--- config.mk ---
export PLATFORM = asap7
export DESIGN_NAME = hazard_scoreboard
export DESIGN_NICKNAME = d
export VERILOG_FILES = /design/src/rtl/hazard_scoreboard_pkg.sv /design/src/rtl/hazard_scoreboard_counter.sv /design/src/rtl/hazard_scoreboard.sv
export SDC_FILE = /design/constraint.sdc
export NUM_CORES = 1
export LEC_CHECK = 0
export CAP_MARGIN = 20
export CORE_ASPECT_RATIO = 0.9
export CORE_MARGIN = 2.5
export CORE_UTILIZATION = 59
export CORNER = TC
export DETAILED_ROUTE_END_ITERATION = 16
export DONT_BUFFER_PORTS = 1
export PLACE_DENSITY = 0.76
export SYNTH_ARGS = -nofsm -noshare
export SYNTH_HDL_FRONTEND = slang
export SYNTH_SLANG_ARGS = --single-unit
--- constraint.sdc ---
# times in ps, capacitances in fF
create_clock -name clk -period 550 [get_ports clk]
set_input_delay 55 -clock clk [delete_from_list [all_inputs] [get_ports clk]]
set_output_delay 55 -clock clk [all_outputs]
set_load 5 [all_outputs]
--- src/rtl/hazard_scoreboard_pkg.sv ---
// Shared scoreboard definitions: decoder destination-source codes and FSM state encodings.
`ifndef DEST_SRC_W
`define DEST_SRC_W 2
`define DEST_SRC_NONE 2'd0
`define DEST_SRC_ALU 2'd1
`define DEST_SRC_MEM 2'd2
`endif

package hazard_scoreboard_pkg;

  typedef enum logic [1:0] {
    SB_ST_RUN   = 2'd0,
    SB_ST_DRAIN = 2'd1,
    SB_ST_DONE  = 2'd2
  } sb_state_e;

endpackage

--- src/rtl/hazard_scoreboard_counter.sv ---
// sb_counter: saturating per-register in-flight write counter; flags under/overflow instead of wrapping.
module sb_counter
  import hazard_scoreboard_pkg::*;
#(
  parameter int CNT_W = 2
) (
  input  logic clk,
  input  logic rst,
  input  logic inc,
  input  logic dec,
  output logic busy,
  output logic full,
  output logic empty_nxt,
  output logic err
);

  localparam logic [CNT_W-1:0] CNT_MAX  = {CNT_W{1'b1}};
  localparam logic [CNT_W-1:0] CNT_ZERO = {CNT_W{1'b0}};
  localparam logic [CNT_W-1:0] CNT_ONE  = {{(CNT_W-1){1'b0}}, 1'b1};

  logic [CNT_W-1:0] cnt_r;
  logic [CNT_W-1:0] cnt_nxt;

  // Simultaneous inc and dec cancel; an illegal step holds the count and raises err.
  always_comb begin
    cnt_nxt = cnt_r;
    err     = 1'b0;
    case ({inc, dec})
      2'b10: begin
        if (cnt_r == CNT_MAX) err = 1'b1;
        else                  cnt_nxt = cnt_r + CNT_ONE;
      end
      2'b01: begin
        if (cnt_r == CNT_ZERO) err = 1'b1;
        else                   cnt_nxt = cnt_r - CNT_ONE;
      end
      default: cnt_nxt = cnt_r;
    endcase
  end

  always_ff @(posedge clk) begin
    if (rst) cnt_r <= CNT_ZERO;
    else     cnt_r <= cnt_nxt;
  end

  assign busy      = (cnt_r != CNT_ZERO);
  assign full      = (cnt_r == CNT_MAX);
  assign empty_nxt = (cnt_nxt == CNT_ZERO);

endmodule

--- src/rtl/hazard_scoreboard.sv ---
// Register-write scoreboard with RAW stall and drain FSM.
// Define SCOREBOARD_FWD_EN to track only MEM writers (ALU results are forwarded).
module hazard_scoreboard
  import hazard_scoreboard_pkg::*;
#(
  parameter int REG_CNT = 32,
  parameter int CNT_W   = 2
) (
  input  logic                   clk,
  input  logic                   rst,
  input  logic                   id_valid,
  input  logic [4:0]             id_rs1,
  input  logic [4:0]             id_rs2,
  input  logic                   id_use_rs1,
  input  logic                   id_use_rs2,
  input  logic [4:0]             id_rd,
  input  logic [`DEST_SRC_W-1:0] id_dest_src,
  input  logic                   id_flush,
  input  logic                   wb_valid,
  input  logic [4:0]             wb_rd,
  input  logic                   drain_req,
  output logic                   id_ready,
  output logic                   issue,
  output logic                   drain_done,
  output logic                   sb_err
);

  sb_state_e        state;
  sb_state_e        state_nxt;
  logic             tracked;
  logic             raw_hazard;
  logic             full_hazard;
  logic             enter_done;
  logic [REG_CNT-1:0] busy;
  logic [REG_CNT-1:0] full;
  logic [REG_CNT-1:0] empty_nxt;
  logic [REG_CNT-1:0] err_v;

  always_comb begin
`ifdef SCOREBOARD_FWD_EN
    tracked = (id_dest_src == `DEST_SRC_MEM);
`else
    tracked = (id_dest_src == `DEST_SRC_ALU) || (id_dest_src == `DEST_SRC_MEM);
`endif
  end

  // x0 is never tracked, so its slot reads as permanently empty.
  assign busy[0]      = 1'b0;
  assign full[0]      = 1'b0;
  assign empty_nxt[0] = 1'b1;
  assign err_v[0]     = 1'b0;

  for (genvar i = 1; i < REG_CNT; i++) begin : g_cnt
    sb_counter #(.CNT_W(CNT_W)) u_cnt (
      .clk       (clk),
      .rst       (rst),
      .inc       (issue && tracked && (id_rd == 5'(i))),
      .dec       (wb_valid && (wb_rd == 5'(i))),
      .busy      (busy[i]),
      .full      (full[i]),
      .empty_nxt (empty_nxt[i]),
      .err       (err_v[i])
    );
  end

  // Hazards use registered counts, so a same-cycle retire never releases a stall.
  always_comb begin
    raw_hazard  = (id_use_rs1 && busy[id_rs1]) || (id_use_rs2 && busy[id_rs2]);
    full_hazard = tracked && full[id_rd];
    id_ready    = (state == SB_ST_RUN) && !raw_hazard && !full_hazard;
    issue       = id_valid && id_ready && !id_flush;
  end

  always_ff @(posedge clk) begin
    if (rst) state <= SB_ST_RUN;
    else     state <= state_nxt;
  end

  always_comb begin
    state_nxt  = state;
    enter_done = 1'b0;
    case (state)
      SB_ST_RUN: begin
        if (drain_req) state_nxt = SB_ST_DRAIN;
        else           state_nxt = SB_ST_RUN;
      end
      SB_ST_DRAIN: begin
        if (&empty_nxt) begin
          state_nxt  = SB_ST_DONE;
          enter_done = 1'b1;
        end else begin
          state_nxt  = SB_ST_DRAIN;
        end
      end
      SB_ST_DONE: begin
        if (!drain_req) state_nxt = SB_ST_RUN;
        else            state_nxt = SB_ST_DONE;
      end
      default: state_nxt = SB_ST_RUN;
    endcase
  end

  // drain_done is high only for the first cycle in DONE.
  always_ff @(posedge clk) begin
    if (rst) begin
      drain_done <= 1'b0;
      sb_err     <= 1'b0;
    end else begin
      drain_done <= enter_done;
      sb_err     <= sb_err | (|err_v);
    end
  end

endmodule

==> flow_metrics.env, run 1 <==
export IMPL_cts_tree="built"
export IMPL_first_pass_iters=4
export IMPL_grt_overflow=0
export IMPL_utilization_pct=67.0
export IMPL_io_buffers=0
export IMPL_drc=0
export IMPL_end_kind="register"
export IMPL_area_growth_pct=10.8
export IMPL_start_util_pct=60.5
export IMPL_slew_violations=0
export IMPL_die_area_um2=370
export IMPL_layout_drive_gt1_share_pct=35.4
export IMPL_p_leak_nw=143
export IMPL_start_kind="register"
export IMPL_die_x_um=20.0
export IMPL_status="finished, violations left"
export IMPL_core_area_um2=197
export IMPL_peakVddDrop_uv=1340
export IMPL_numCtsBuffers=9
export IMPL_hold_path_class="in -> reg"
export IMPL_gp_congestion=0.678
export IMPL_io_pins=34
export IMPL_path_clk_slew_ps=27
export IMPL_yosysWarnings=1
export IMPL_ys_seq_area_share_pct=16.1
export IMPL_rows=49
export IMPL_final_nets=1193
export IMPL_synth_flop_cell="DFFHQNx1"
export IMPL_fmax_mhz=1810
export IMPL_p_per_area_nw_per_um2=2900
export IMPL_drt_total_wl_um=4040
export IMPL_layout_commonest_cell="BUFx3"
export IMPL_violations="negative setup slack"
export IMPL_layout_setup_ws_ps=-1.33
export IMPL_crit_type="reg -> reg"
export IMPL_maxCapViolCount=0
export IMPL_wl_per_cell_um=3.19
export IMPL_dp_hpwl_um=3150
export IMPL_rsz0062_at_grt="yes"
export IMPL_slew_headroom_pct=21.5
export IMPL_grt_pass1_wl_um=5690
export IMPL_vias=11700
export IMPL_drtIter0Drc=419
export IMPL_clk_path_buf_depth=2
export IMPL_setup_viol=2
export IMPL_syn_area_um2=119
export IMPL_grt_pass1_vias=9813
export IMPL_fin_crit_ps=551
export IMPL_synth_area_top_cells="DFFHQNx1, AND3x1, NAND2x1"
export IMPL_crit_required_ps=607
export IMPL_insertion_delay_ps=68
export IMPL_synthArstFlopShare_pct=0
export IMPL_worst_path_max_fanout=5
export IMPL_yosys_area_top_type="DFFHQNx1"
export IMPL_whs_ps=3.10
export IMPL_final_hold_viol_count=0
export IMPL_tns_ps=-2.57
export IMPL_htreeDepth=3
export IMPL_diodes=0
export IMPL_clkSinkCount=66
export IMPL_synthesis_nets=1109
export IMPL_track_usage_pct=12.4
export IMPL_grt_max_degree=37
export IMPL_worst_pin_slew_ps=251
export IMPL_fin_crit_sh_pct=100
export IMPL_route_antenna_remaining_nets=0
export IMPL_critPathArrivalTime_ps=608
export IMPL_layout_common_cells="BUFx3, INVx1, AND3x1, NAND2x1, AO21x1"
export IMPL_synth_cell_types=45
export IMPL_synthCells=1079
export IMPL_die_h_um=18.5
export IMPL_yosys_area_top_type_share_pct=16.1
export IMPL_syn_avg_cell_area_um2=0.111
export IMPL_synth_seq_cells=66
export IMPL_ctsRootBufferMaster="BUFx4"
export IMPL_viasPerCell=9.23
export IMPL_finClkSkew_ps=4.95
-- worst max-delay path, cell delays in order (launching register included) --
cell and delay [ps]:
DFFHQNx1 72, NOR3x1 27, AO211x2 27, AO33x2 42, OR4x1 38, AO31x2 22, AO21x2 36, BUFx6f 25
OR3x2 41, XOR2x2 40, AOI211x1 26, OR5x1 58, NOR3x1 17, AND5x2 44, AND2x4 21
-- timing repair --
action	CTS	global route
hold buffers	2	0
setup buffers	3	20
pin swaps	0	24
endpoints found under the setup margin	1	4
cloned	0	3
endpoints found under the hold margin	36	0
gates resized for setup	0	12
-- metal layers --
metal	routed length, um	GRT usage (%)	vias to the layer above
M2	1170	25.9	5999
M3	1750	22.6	1329
M6	2	0	0
M4	859	7.07	180
M5	261	5.27	4
M1	-	-	4169
M7	0	0	-
-- sequential cells by signal (all words and copies together), names as in the netlist --
signal             flops
state                  2
sb_err                 1
g_cnt.u_cnt.cnt_r     62
drain_done             1
-- path summary, 6_finish.rpt --
kind                            startpoint          to  slack [ps]  depth (start not counted)
setup / recovery  g_cnt[16].u_cnt.cnt_r[1]  drain_done          -1                         14
hold / removal                   drain_req    state[1]           3                          2
setup reg to reg  g_cnt[16].u_cnt.cnt_r[1]  drain_done          -1                         14
hold reg to reg                   state[0]    state[1]          84                          2
-- where the power goes --
| group | internal (W) | switching [W] | total (W) | leakage, nW |
|---|---|---|---|---|
| Sequential | 0.000143 | 0.00000112 | 0.000144 | 14.5 |
| Combinational | 0.0000488 | 0.0000723 | 0.000121 | 126 |
| Clock | 0.0000537 | 0.0000646 | 0.000118 | 2.34 |
| Total | 0.000245 | 0.000138 | 0.000384 | 143 |
-- metrics by stage --
step | total power [W] | area (um2) | std cells | setup WS (ps)
2_1_floorplan | 0.000238 | 119 | 1079 | 12.4
3_3_place_gp | 0.000251 | 127 | 1222 | -9.68
3_5_place_dp | 0.000251 | 127 | 1222 | -12.0
4_1_cts | 0.000364 | 129 | 1243 | 0.160
5_1_grt | 0.000387 | 132 | 1266 | -6.94
6_report | 0.000384 | 132 | 1266 | -1.33
-- final cells by class --
class,instances,area (um2)
clock inverter,5,0.423
sequential,66,19.3
inverter,85,3.73
fill,1098,65.0
clock buffer,11,1.43
timing repair buffer,159,14.8
tap,98,2.86
multi-input combinational,842,89.6
-- kinds of logic after synthesis --
logic type      Yosys count  share of synthesized area, %
fa+ha+maj                 1                         0.110
compound gates          312                          31.6
flops                    66                          16.1
xor+xnor                 10                          1.34
simple gates            519                          41.8
buf+inv                 171                          9.01
-- Yosys cell counts (6+ instances only) --
cell,number
INVx1,84
AND2x2,62
BUFx3,7
NAND3x1,11
NAND2x1,80
AO221x1,19
AND4x1,45
AO211x2,15
AND3x1,82
XNOR2x2,7
NOR3x1,8
AO21x1,77
OR5x1,20
OR4x1,39
BUFx6f,6
OR2x2,27
NOR2x1,64
AND5x1,26
BUFx2,68
OA21x2,55
DFFHQNx1,66
AOI21x1,34
OR3x1,51
AOI211x1,10
OA211x2,41
OAI21x1,24
AO32x1,10
Note: power is estimated with default switching activity, not from simulation.
==> inputs of run 2 (changes only) <==
--- a/config.mk
+++ b/config.mk
@@ -7,7 +7,7 @@
 export LEC_CHECK = 0
 export CAP_MARGIN = 20
 export CORE_ASPECT_RATIO = 0.9
-export CORE_MARGIN = 2.5
+export CORE_MARGIN = 3
 export CORE_UTILIZATION = 59
 export CORNER = TC
 export DETAILED_ROUTE_END_ITERATION = 16
==> flow_metrics.env, run 2 (synthesis gave the netlist of run 1 again) <==
export IMPL_fin_crit_sh_pct=101
export IMPL_timing_critical_path_mode_cell="AND4x1"
export IMPL_io_pins=34
export IMPL_wl_per_cell_um=3.24
export IMPL_core_area_um2=198
export IMPL_cts_tree="built"
export IMPL_first_pass_iters=4
export IMPL_clkSinkCount=66
export IMPL_dp_hpwl_um=3160
export IMPL_drc=0
export IMPL_path_buf_inv=1
export IMPL_worst_path_max_fanout=44
export IMPL_htreeDepth=3
export IMPL_cpMaxStageDelayCell="DFFHQNx1"
export IMPL_track_usage_pct=11.3
export IMPL_numCtsBuffers=9
export IMPL_rsz0062_at_grt="yes"
export IMPL_maxCapViolCount=0
export IMPL_vias=11800
export IMPL_area_growth_pct=10.4
export IMPL_setup_viol=2
export IMPL_p_per_area_nw_per_um2=3060
export IMPL_largest_reg_flops=62
export IMPL_layout_setup_ws_ps=-6.62
export IMPL_finClkSkew_ps=4.82
export IMPL_hold_depth=2
export IMPL_regMostFlops="g_cnt.u_cnt.cnt_r"
export IMPL_critPathArrivalTime_ps=614
export IMPL_layout_common_cells="BUFx3, INVx1, AND3x1, NAND2x1, AO21x1"
export IMPL_drt_total_wl_um=4060
export IMPL_fmax_mhz=1800
export IMPL_final_hold_viol_count=0
export IMPL_grt_max_degree=45
export IMPL_p_leak_nw=143
export IMPL_fin_crit_ps=557
export IMPL_worstHoldStart="drain_req"
export IMPL_crit_type="reg -> reg"
export IMPL_final_nets=1179
export IMPL_start_kind="register"
export IMPL_die_x_um=21.0
export IMPL_diodes=0
export IMPL_violations="negative setup slack"
export IMPL_layout_commonest_cell="BUFx3"
export IMPL_r2r_start="g_cnt[29].u_cnt.cnt_r[1]"
export IMPL_die_h_um=19.5
export IMPL_biggestRegsByFlops="g_cnt.u_cnt.cnt_r: 62 flops, state: 2 flops"
export IMPL_r2r_end="drain_done"
export IMPL_io_buffers=0
export IMPL_dpl_worst_slack_ps=-15.1
export IMPL_drtIter0Drc=428
export IMPL_crit_required_ps=607
export IMPL_critPathMaxStageDelay_ps=74
export IMPL_critical_path_top_delay_family="simple AND/OR/NAND/NOR gates"
export IMPL_hold_end="state[1]"
export IMPL_m2Wirelength_um=1190
export IMPL_layout_drive_gt1_share_pct=34.8
export IMPL_hold_path_class="in -> reg"
export IMPL_die_area_um2=409
export IMPL_start_util_pct=60.3
export IMPL_worstPathCellList="NOR2x1, AO211x2, AO33x2, OR4x1, AO31x2, AOI21x1, BUFx10, AND4x1, AO21x1, OA21x2, AND4x1, AND4x1, AND5x2, AND2x4"
export IMPL_clk_path_buf_depth=2
export IMPL_slew_headroom_pct=19.9
export IMPL_grt_overflow=0
export IMPL_status="finished, violations left"
export IMPL_slew_violations=0
export IMPL_peakVddDrop_uv=1610
export IMPL_worst_pin_slew_ps=256
export IMPL_ctsRootBufferMaster="BUFx4"
export IMPL_tns_ps=-9.96
export IMPL_reg2reg_depth=14
export IMPL_insertion_delay_ps=68
export IMPL_total_power_w=0.000404
export IMPL_grt_pass1_vias=9762
export IMPL_final_cell_area_um2=132
export IMPL_r2r_slack_ps=-7
export IMPL_rows=49
export IMPL_end_kind="register"
export IMPL_gp_congestion=0.719
export IMPL_grt_pass1_wl_um=5730
export IMPL_path_clk_slew_ps=26
export IMPL_m3WireLength_um=1770
export IMPL_place_area_um2=127
export IMPL_route_antenna_remaining_nets=0
export IMPL_viasPerCell=9.44
export IMPL_routed_wl_m4_um=902
[run 2: changes by cell type in the layout (fill, tap and decap cells not counted), sizes merged]
| cell | delta |
|---|---|
| INV | -2 |
| BUF | -12 |
[run 2: routing by layer]
| layer | share of wire, % | up-vias | GRT usage [%] |
|---|---|---|---|
| M6 | 1.0 | 2 | 0.432 |
| M7 | 0.049 | - | 0.0683 |
| M2 | 29 | 6053 | 24.6 |
| M3 | 44 | 1411 | 20.8 |
| M5 | 3.6 | 39 | 2.44 |
| M1 | - | 4141 | - |
| M4 | 22 | 170 | 6.96 |
[run 2: area by class of cell]
type | count | area, um2
fillers | 1036 | 66.2
multi-input cells | 842 | 89.6
inverters | 85 | 3.73
clock buffers | 13 | 2.20
clock inverters | 3 | 0.248
repair buffers | 145 | 13.7
flip-flops and latches | 66 | 19.3
well taps | 98 | 2.86
[run 2: worst max path at each step]
stage / start / endpoint / cells after the start
floorplan: id_rs2[0] / drain_done / 17
global placement: id_rd[0] / drain_done / 14
detailed placement: id_rd[0] / drain_done / 14
CTS: g_cnt[31].u_cnt.cnt_r[1] / state[1] / 14
global route: g_cnt[27].u_cnt.cnt_r[0] / state[1] / 15
finish: g_cnt[29].u_cnt.cnt_r[1] / drain_done / 14
[run 2: repair_timing]
item / in CTS / in global routing
cloned: 0 / 1
setup buffers: 2 / 19
resized for setup: 2 / 19
hold buffers: 2 / 0
endpoints found under the hold margin: 37 / 0
endpoints found under the setup margin: 2 / 3
pin swaps: 0 / 23
[run 2: where the power goes]
| part | total (W) | switching [W] | internal (W) |
|---|---|---|---|
| clock network | 0.000146 | 0.0000630 | 0.0000832 |
| registers | 0.000144 | 0.00000109 | 0.000143 |
| logic | 0.000114 | 0.0000697 | 0.0000437 |
| total | 0.000404 | 0.000134 | 0.000270 |
[run 2: per-stage QoR]
step | util (%) | std cells | hold WS, ps
after floorplan | - | 1079 | 75.2
after global placement | 63.9 | 1212 | 57.7
after detailed placement | 63.9 | 1212 | 57.9
after CTS | 65.4 | 1232 | 2.69
after global routing | 66.5 | 1252 | 1.04
final | 66.5 | 1252 | 2.68
==> inputs of run 3 (changes only) <==
--- a/config.mk
+++ b/config.mk
@@ -5,6 +5,7 @@
 export SDC_FILE = /design/constraint.sdc
 export NUM_CORES = 1
 export LEC_CHECK = 0
+export ABC_AREA = 1
 export CAP_MARGIN = 20
 export CORE_ASPECT_RATIO = 0.9
 export CORE_MARGIN = 3
==> flow_metrics.env, run 3 <==
export IMPL_status="finished clean"
export IMPL_worst_path_max_fanout=7
export IMPL_synth_most_common_cell="INVx1"
export IMPL_start_util_pct=61.2
export IMPL_core_area_um2=192
export IMPL_synth_cell_types=38
export IMPL_route_antenna_remaining_nets=0
export IMPL_diodes=0
export IMPL_syn_area_um2=117
export IMPL_viasPerCell=7.55
export IMPL_synth_seq_cells=66
export IMPL_critical_path_top_delay_family="simple AND/OR/NAND/NOR gates"
export IMPL_synth_flop_cell="DFFHQNx1"
export IMPL_worstPathCellList="NAND2x1, OAI21x1, NOR2x1, OAI21x1, NOR2x1, NOR2x1, NOR2x1, NOR3x2, NAND3x2, BUFx3, NOR2x2, NAND2x2, INVx2, NOR3x1, NOR2x1, NAND3x1, NOR2x1, NAND2x1, NOR2x1, NAND3x1, NOR2x1"
export IMPL_clk_path_buf_depth=2
export IMPL_synthArstFlopShare_pct=0
export IMPL_grt_max_degree=28
export IMPL_final_hold_viol_count=0
export IMPL_fin_crit_ps=526
export IMPL_ctsRootBufferMaster="BUFx4"
export IMPL_layout_common_cells="INVx1, NAND2x1, NOR2x1, AOI21x1, OAI21x1"
export IMPL_io_pins=34
export IMPL_critPathMaxStageDelay_ps=69
export IMPL_yosys_area_top_type_share_pct=16.4
export IMPL_p_per_area_nw_per_um2=2600
export IMPL_htreeDepth=3
export IMPL_drtIter0Drc=188
export IMPL_rows=48
export IMPL_first_pass_iters=5
export IMPL_regArea_um2=19.2
export IMPL_hold_path_class="in -> reg"
export IMPL_cpMaxStageDelayCell="DFFHQNx1"
export IMPL_synth_commonest_cells="INVx1, NAND2x1, NOR2x1, AOI21x1, OAI21x1"
export IMPL_clkSinkCount=66
export IMPL_biggestRegsByFlops="g_cnt.u_cnt.cnt_r: 62 flops, state: 2 flops"
export IMPL_fin_crit_sh_pct=95.7
export IMPL_die_area_um2=404
export IMPL_track_usage_pct=8.33
export IMPL_die_x_um=20.9
export IMPL_wl_per_cell_um=2.30
export IMPL_timing_critical_path_mode_cell="NOR2x1"
export IMPL_yosys_area_top_type="DFFHQNx1"
export IMPL_fillers=1105
export IMPL_numCtsBuffers=9
export IMPL_drt_total_wl_um=2810
export IMPL_final_nets=1150
export IMPL_die_h_um=19.4
export IMPL_regMostFlops="g_cnt.u_cnt.cnt_r"
export IMPL_crit_required_ps=607
export IMPL_path_buf_inv=2
export IMPL_slew_headroom_pct=45.3
export IMPL_insertion_delay_ps=65
export IMPL_vias=9205
export IMPL_area_growth_pct=1.96
export IMPL_p_leak_nw=110
export IMPL_whs_ps=5.07
export IMPL_end_kind="register"
export IMPL_start_kind="register"
export IMPL_layout_drive_gt1_share_pct=15.0
export IMPL_synthCells=1129
export IMPL_synth_area_top_cells="DFFHQNx1, NAND2x1, NOR2x1"
export IMPL_peakVddDrop_uv=1290
export IMPL_multi_input_area_um2=85.0
export IMPL_critPathArrivalTime_ps=583
export IMPL_drc=0
export IMPL_largest_reg_flops=62
export IMPL_maxCapViolCount=0
export IMPL_rsz0062_at_grt="no"
export IMPL_setup_viol=0
export IMPL_syn_avg_cell_area_um2=0.104
export IMPL_grt_pass1_vias=8041
export IMPL_ys_seq_area_share_pct=16.4
export IMPL_cts_tree="built"
export IMPL_worst_pin_slew_ps=175
export IMPL_crit_type="reg -> reg"
export IMPL_dp_hpwl_um=2290
export IMPL_layout_commonest_cell="INVx1"
export IMPL_tns_ps=0
export IMPL_yosysWarnings=1
export IMPL_fmax_mhz=1900
export IMPL_grt_pass1_wl_um=4270
export IMPL_io_buffers=0
export IMPL_grt_overflow=0
export IMPL_finClkSkew_ps=4.46
export IMPL_synthesis_nets=1159
export IMPL_gp_congestion=0.625
export IMPL_path_clk_slew_ps=22
export IMPL_slew_violations=0
run 3: metal layers:
metal / vias up / track usage, % / routed length, um
M6: 0 / 0 / 0
M1: 3595 / - / -
M7: - / 0 / 0
M3: 672 / 15.8 / 1260
M4: 43 / 4.00 / 474
M2: 4895 / 19.3 / 1030
M5: 0 / 1.35 / 47
run 3: cells by family (layout without fill, tap and decap cells):
family	count (synthesis)	after routing	share of synthesized area, %
buffers and inverters	243	238	11.2
DFF	66	66	16.4
and+or+nand+nor	554	554	45.7
xor gates and xnor gates	1	1	0.137
AOI/OAI and AO/OA	265	265	26.6
run 3: final cells by class:
| type | count | share of cell area (%) |
|---|---|---|
| Clock inverter | 1 | 0.0610 |
| Clock buffer | 14 | 1.33 |
| Timing Repair Buffer | 18 | 1.38 |
| Sequential cell | 66 | 16.1 |
| Tap cell | 96 | 2.34 |
| Multi-Input combinational cell | 820 | 71.1 |
| Inverter | 205 | 7.71 |
run 3: stage by stage:
| stage | power (W) | instance area [um2] | instances | util (%) | worst slack [ps] |
|---|---|---|---|---|---|
| after floorplan | 0.000210 | 117 | 1129 | - | 46.8 |
| after global placement | 0.000209 | 118 | 1202 | 61.3 | 32.6 |
| after detailed placement | 0.000209 | 118 | 1202 | 61.3 | 24.0 |
| after CTS | 0.000312 | 120 | 1220 | 62.3 | 26.1 |
| after global routing | 0.000319 | 120 | 1220 | 62.4 | 2.11 |
| final | 0.000311 | 120 | 1220 | 62.4 | 23.5 |
run 3: path summary, 6_finish.rpt:
kind	startpoint	to	slack, ps	cells past startpoint
setup / recovery	g_cnt[6].u_cnt.cnt_r[1]	drain_done	24	21
hold / removal	drain_req	state[1]	5	3
setup reg to reg	g_cnt[6].u_cnt.cnt_r[1]	drain_done	24	21
hold reg to reg	state[1]	state[1]	72	2
run 3: repair_timing:
item | CTS | global route
endpoints found under the setup margin | 0 | 3
hold endpoints to repair | 28 | 0
hold buffers | 3 | 0
setup buffers | 0 | 0
gates resized for setup | 0 | 1
run 3: report_power, final:
group	switching (W)	leakage [nW]	total (W)	internal (W)
registers	0.000000762	14.4	0.000143	0.000143
logic	0.0000443	93.9	0.0000628	0.0000184
clock network	0.0000530	2.04	0.000105	0.0000521
run 3: worst reg2reg max path: stages, from the launching register on:
cell	delay, ps
DFFHQNx1	69
NAND2x1	47
OAI21x1	21
NOR2x1	16
OAI21x1	12
NOR2x1	14
NOR2x1	16
NOR2x1	29
NOR3x2	29
NAND3x2	29
BUFx3	40
NOR2x2	25
NAND2x2	22
INVx2	11
NOR3x1	12
NOR2x1	19
NAND3x1	17
NOR2x1	19
NAND2x1	18
NOR2x1	17
NAND3x1	25
NOR2x1	13
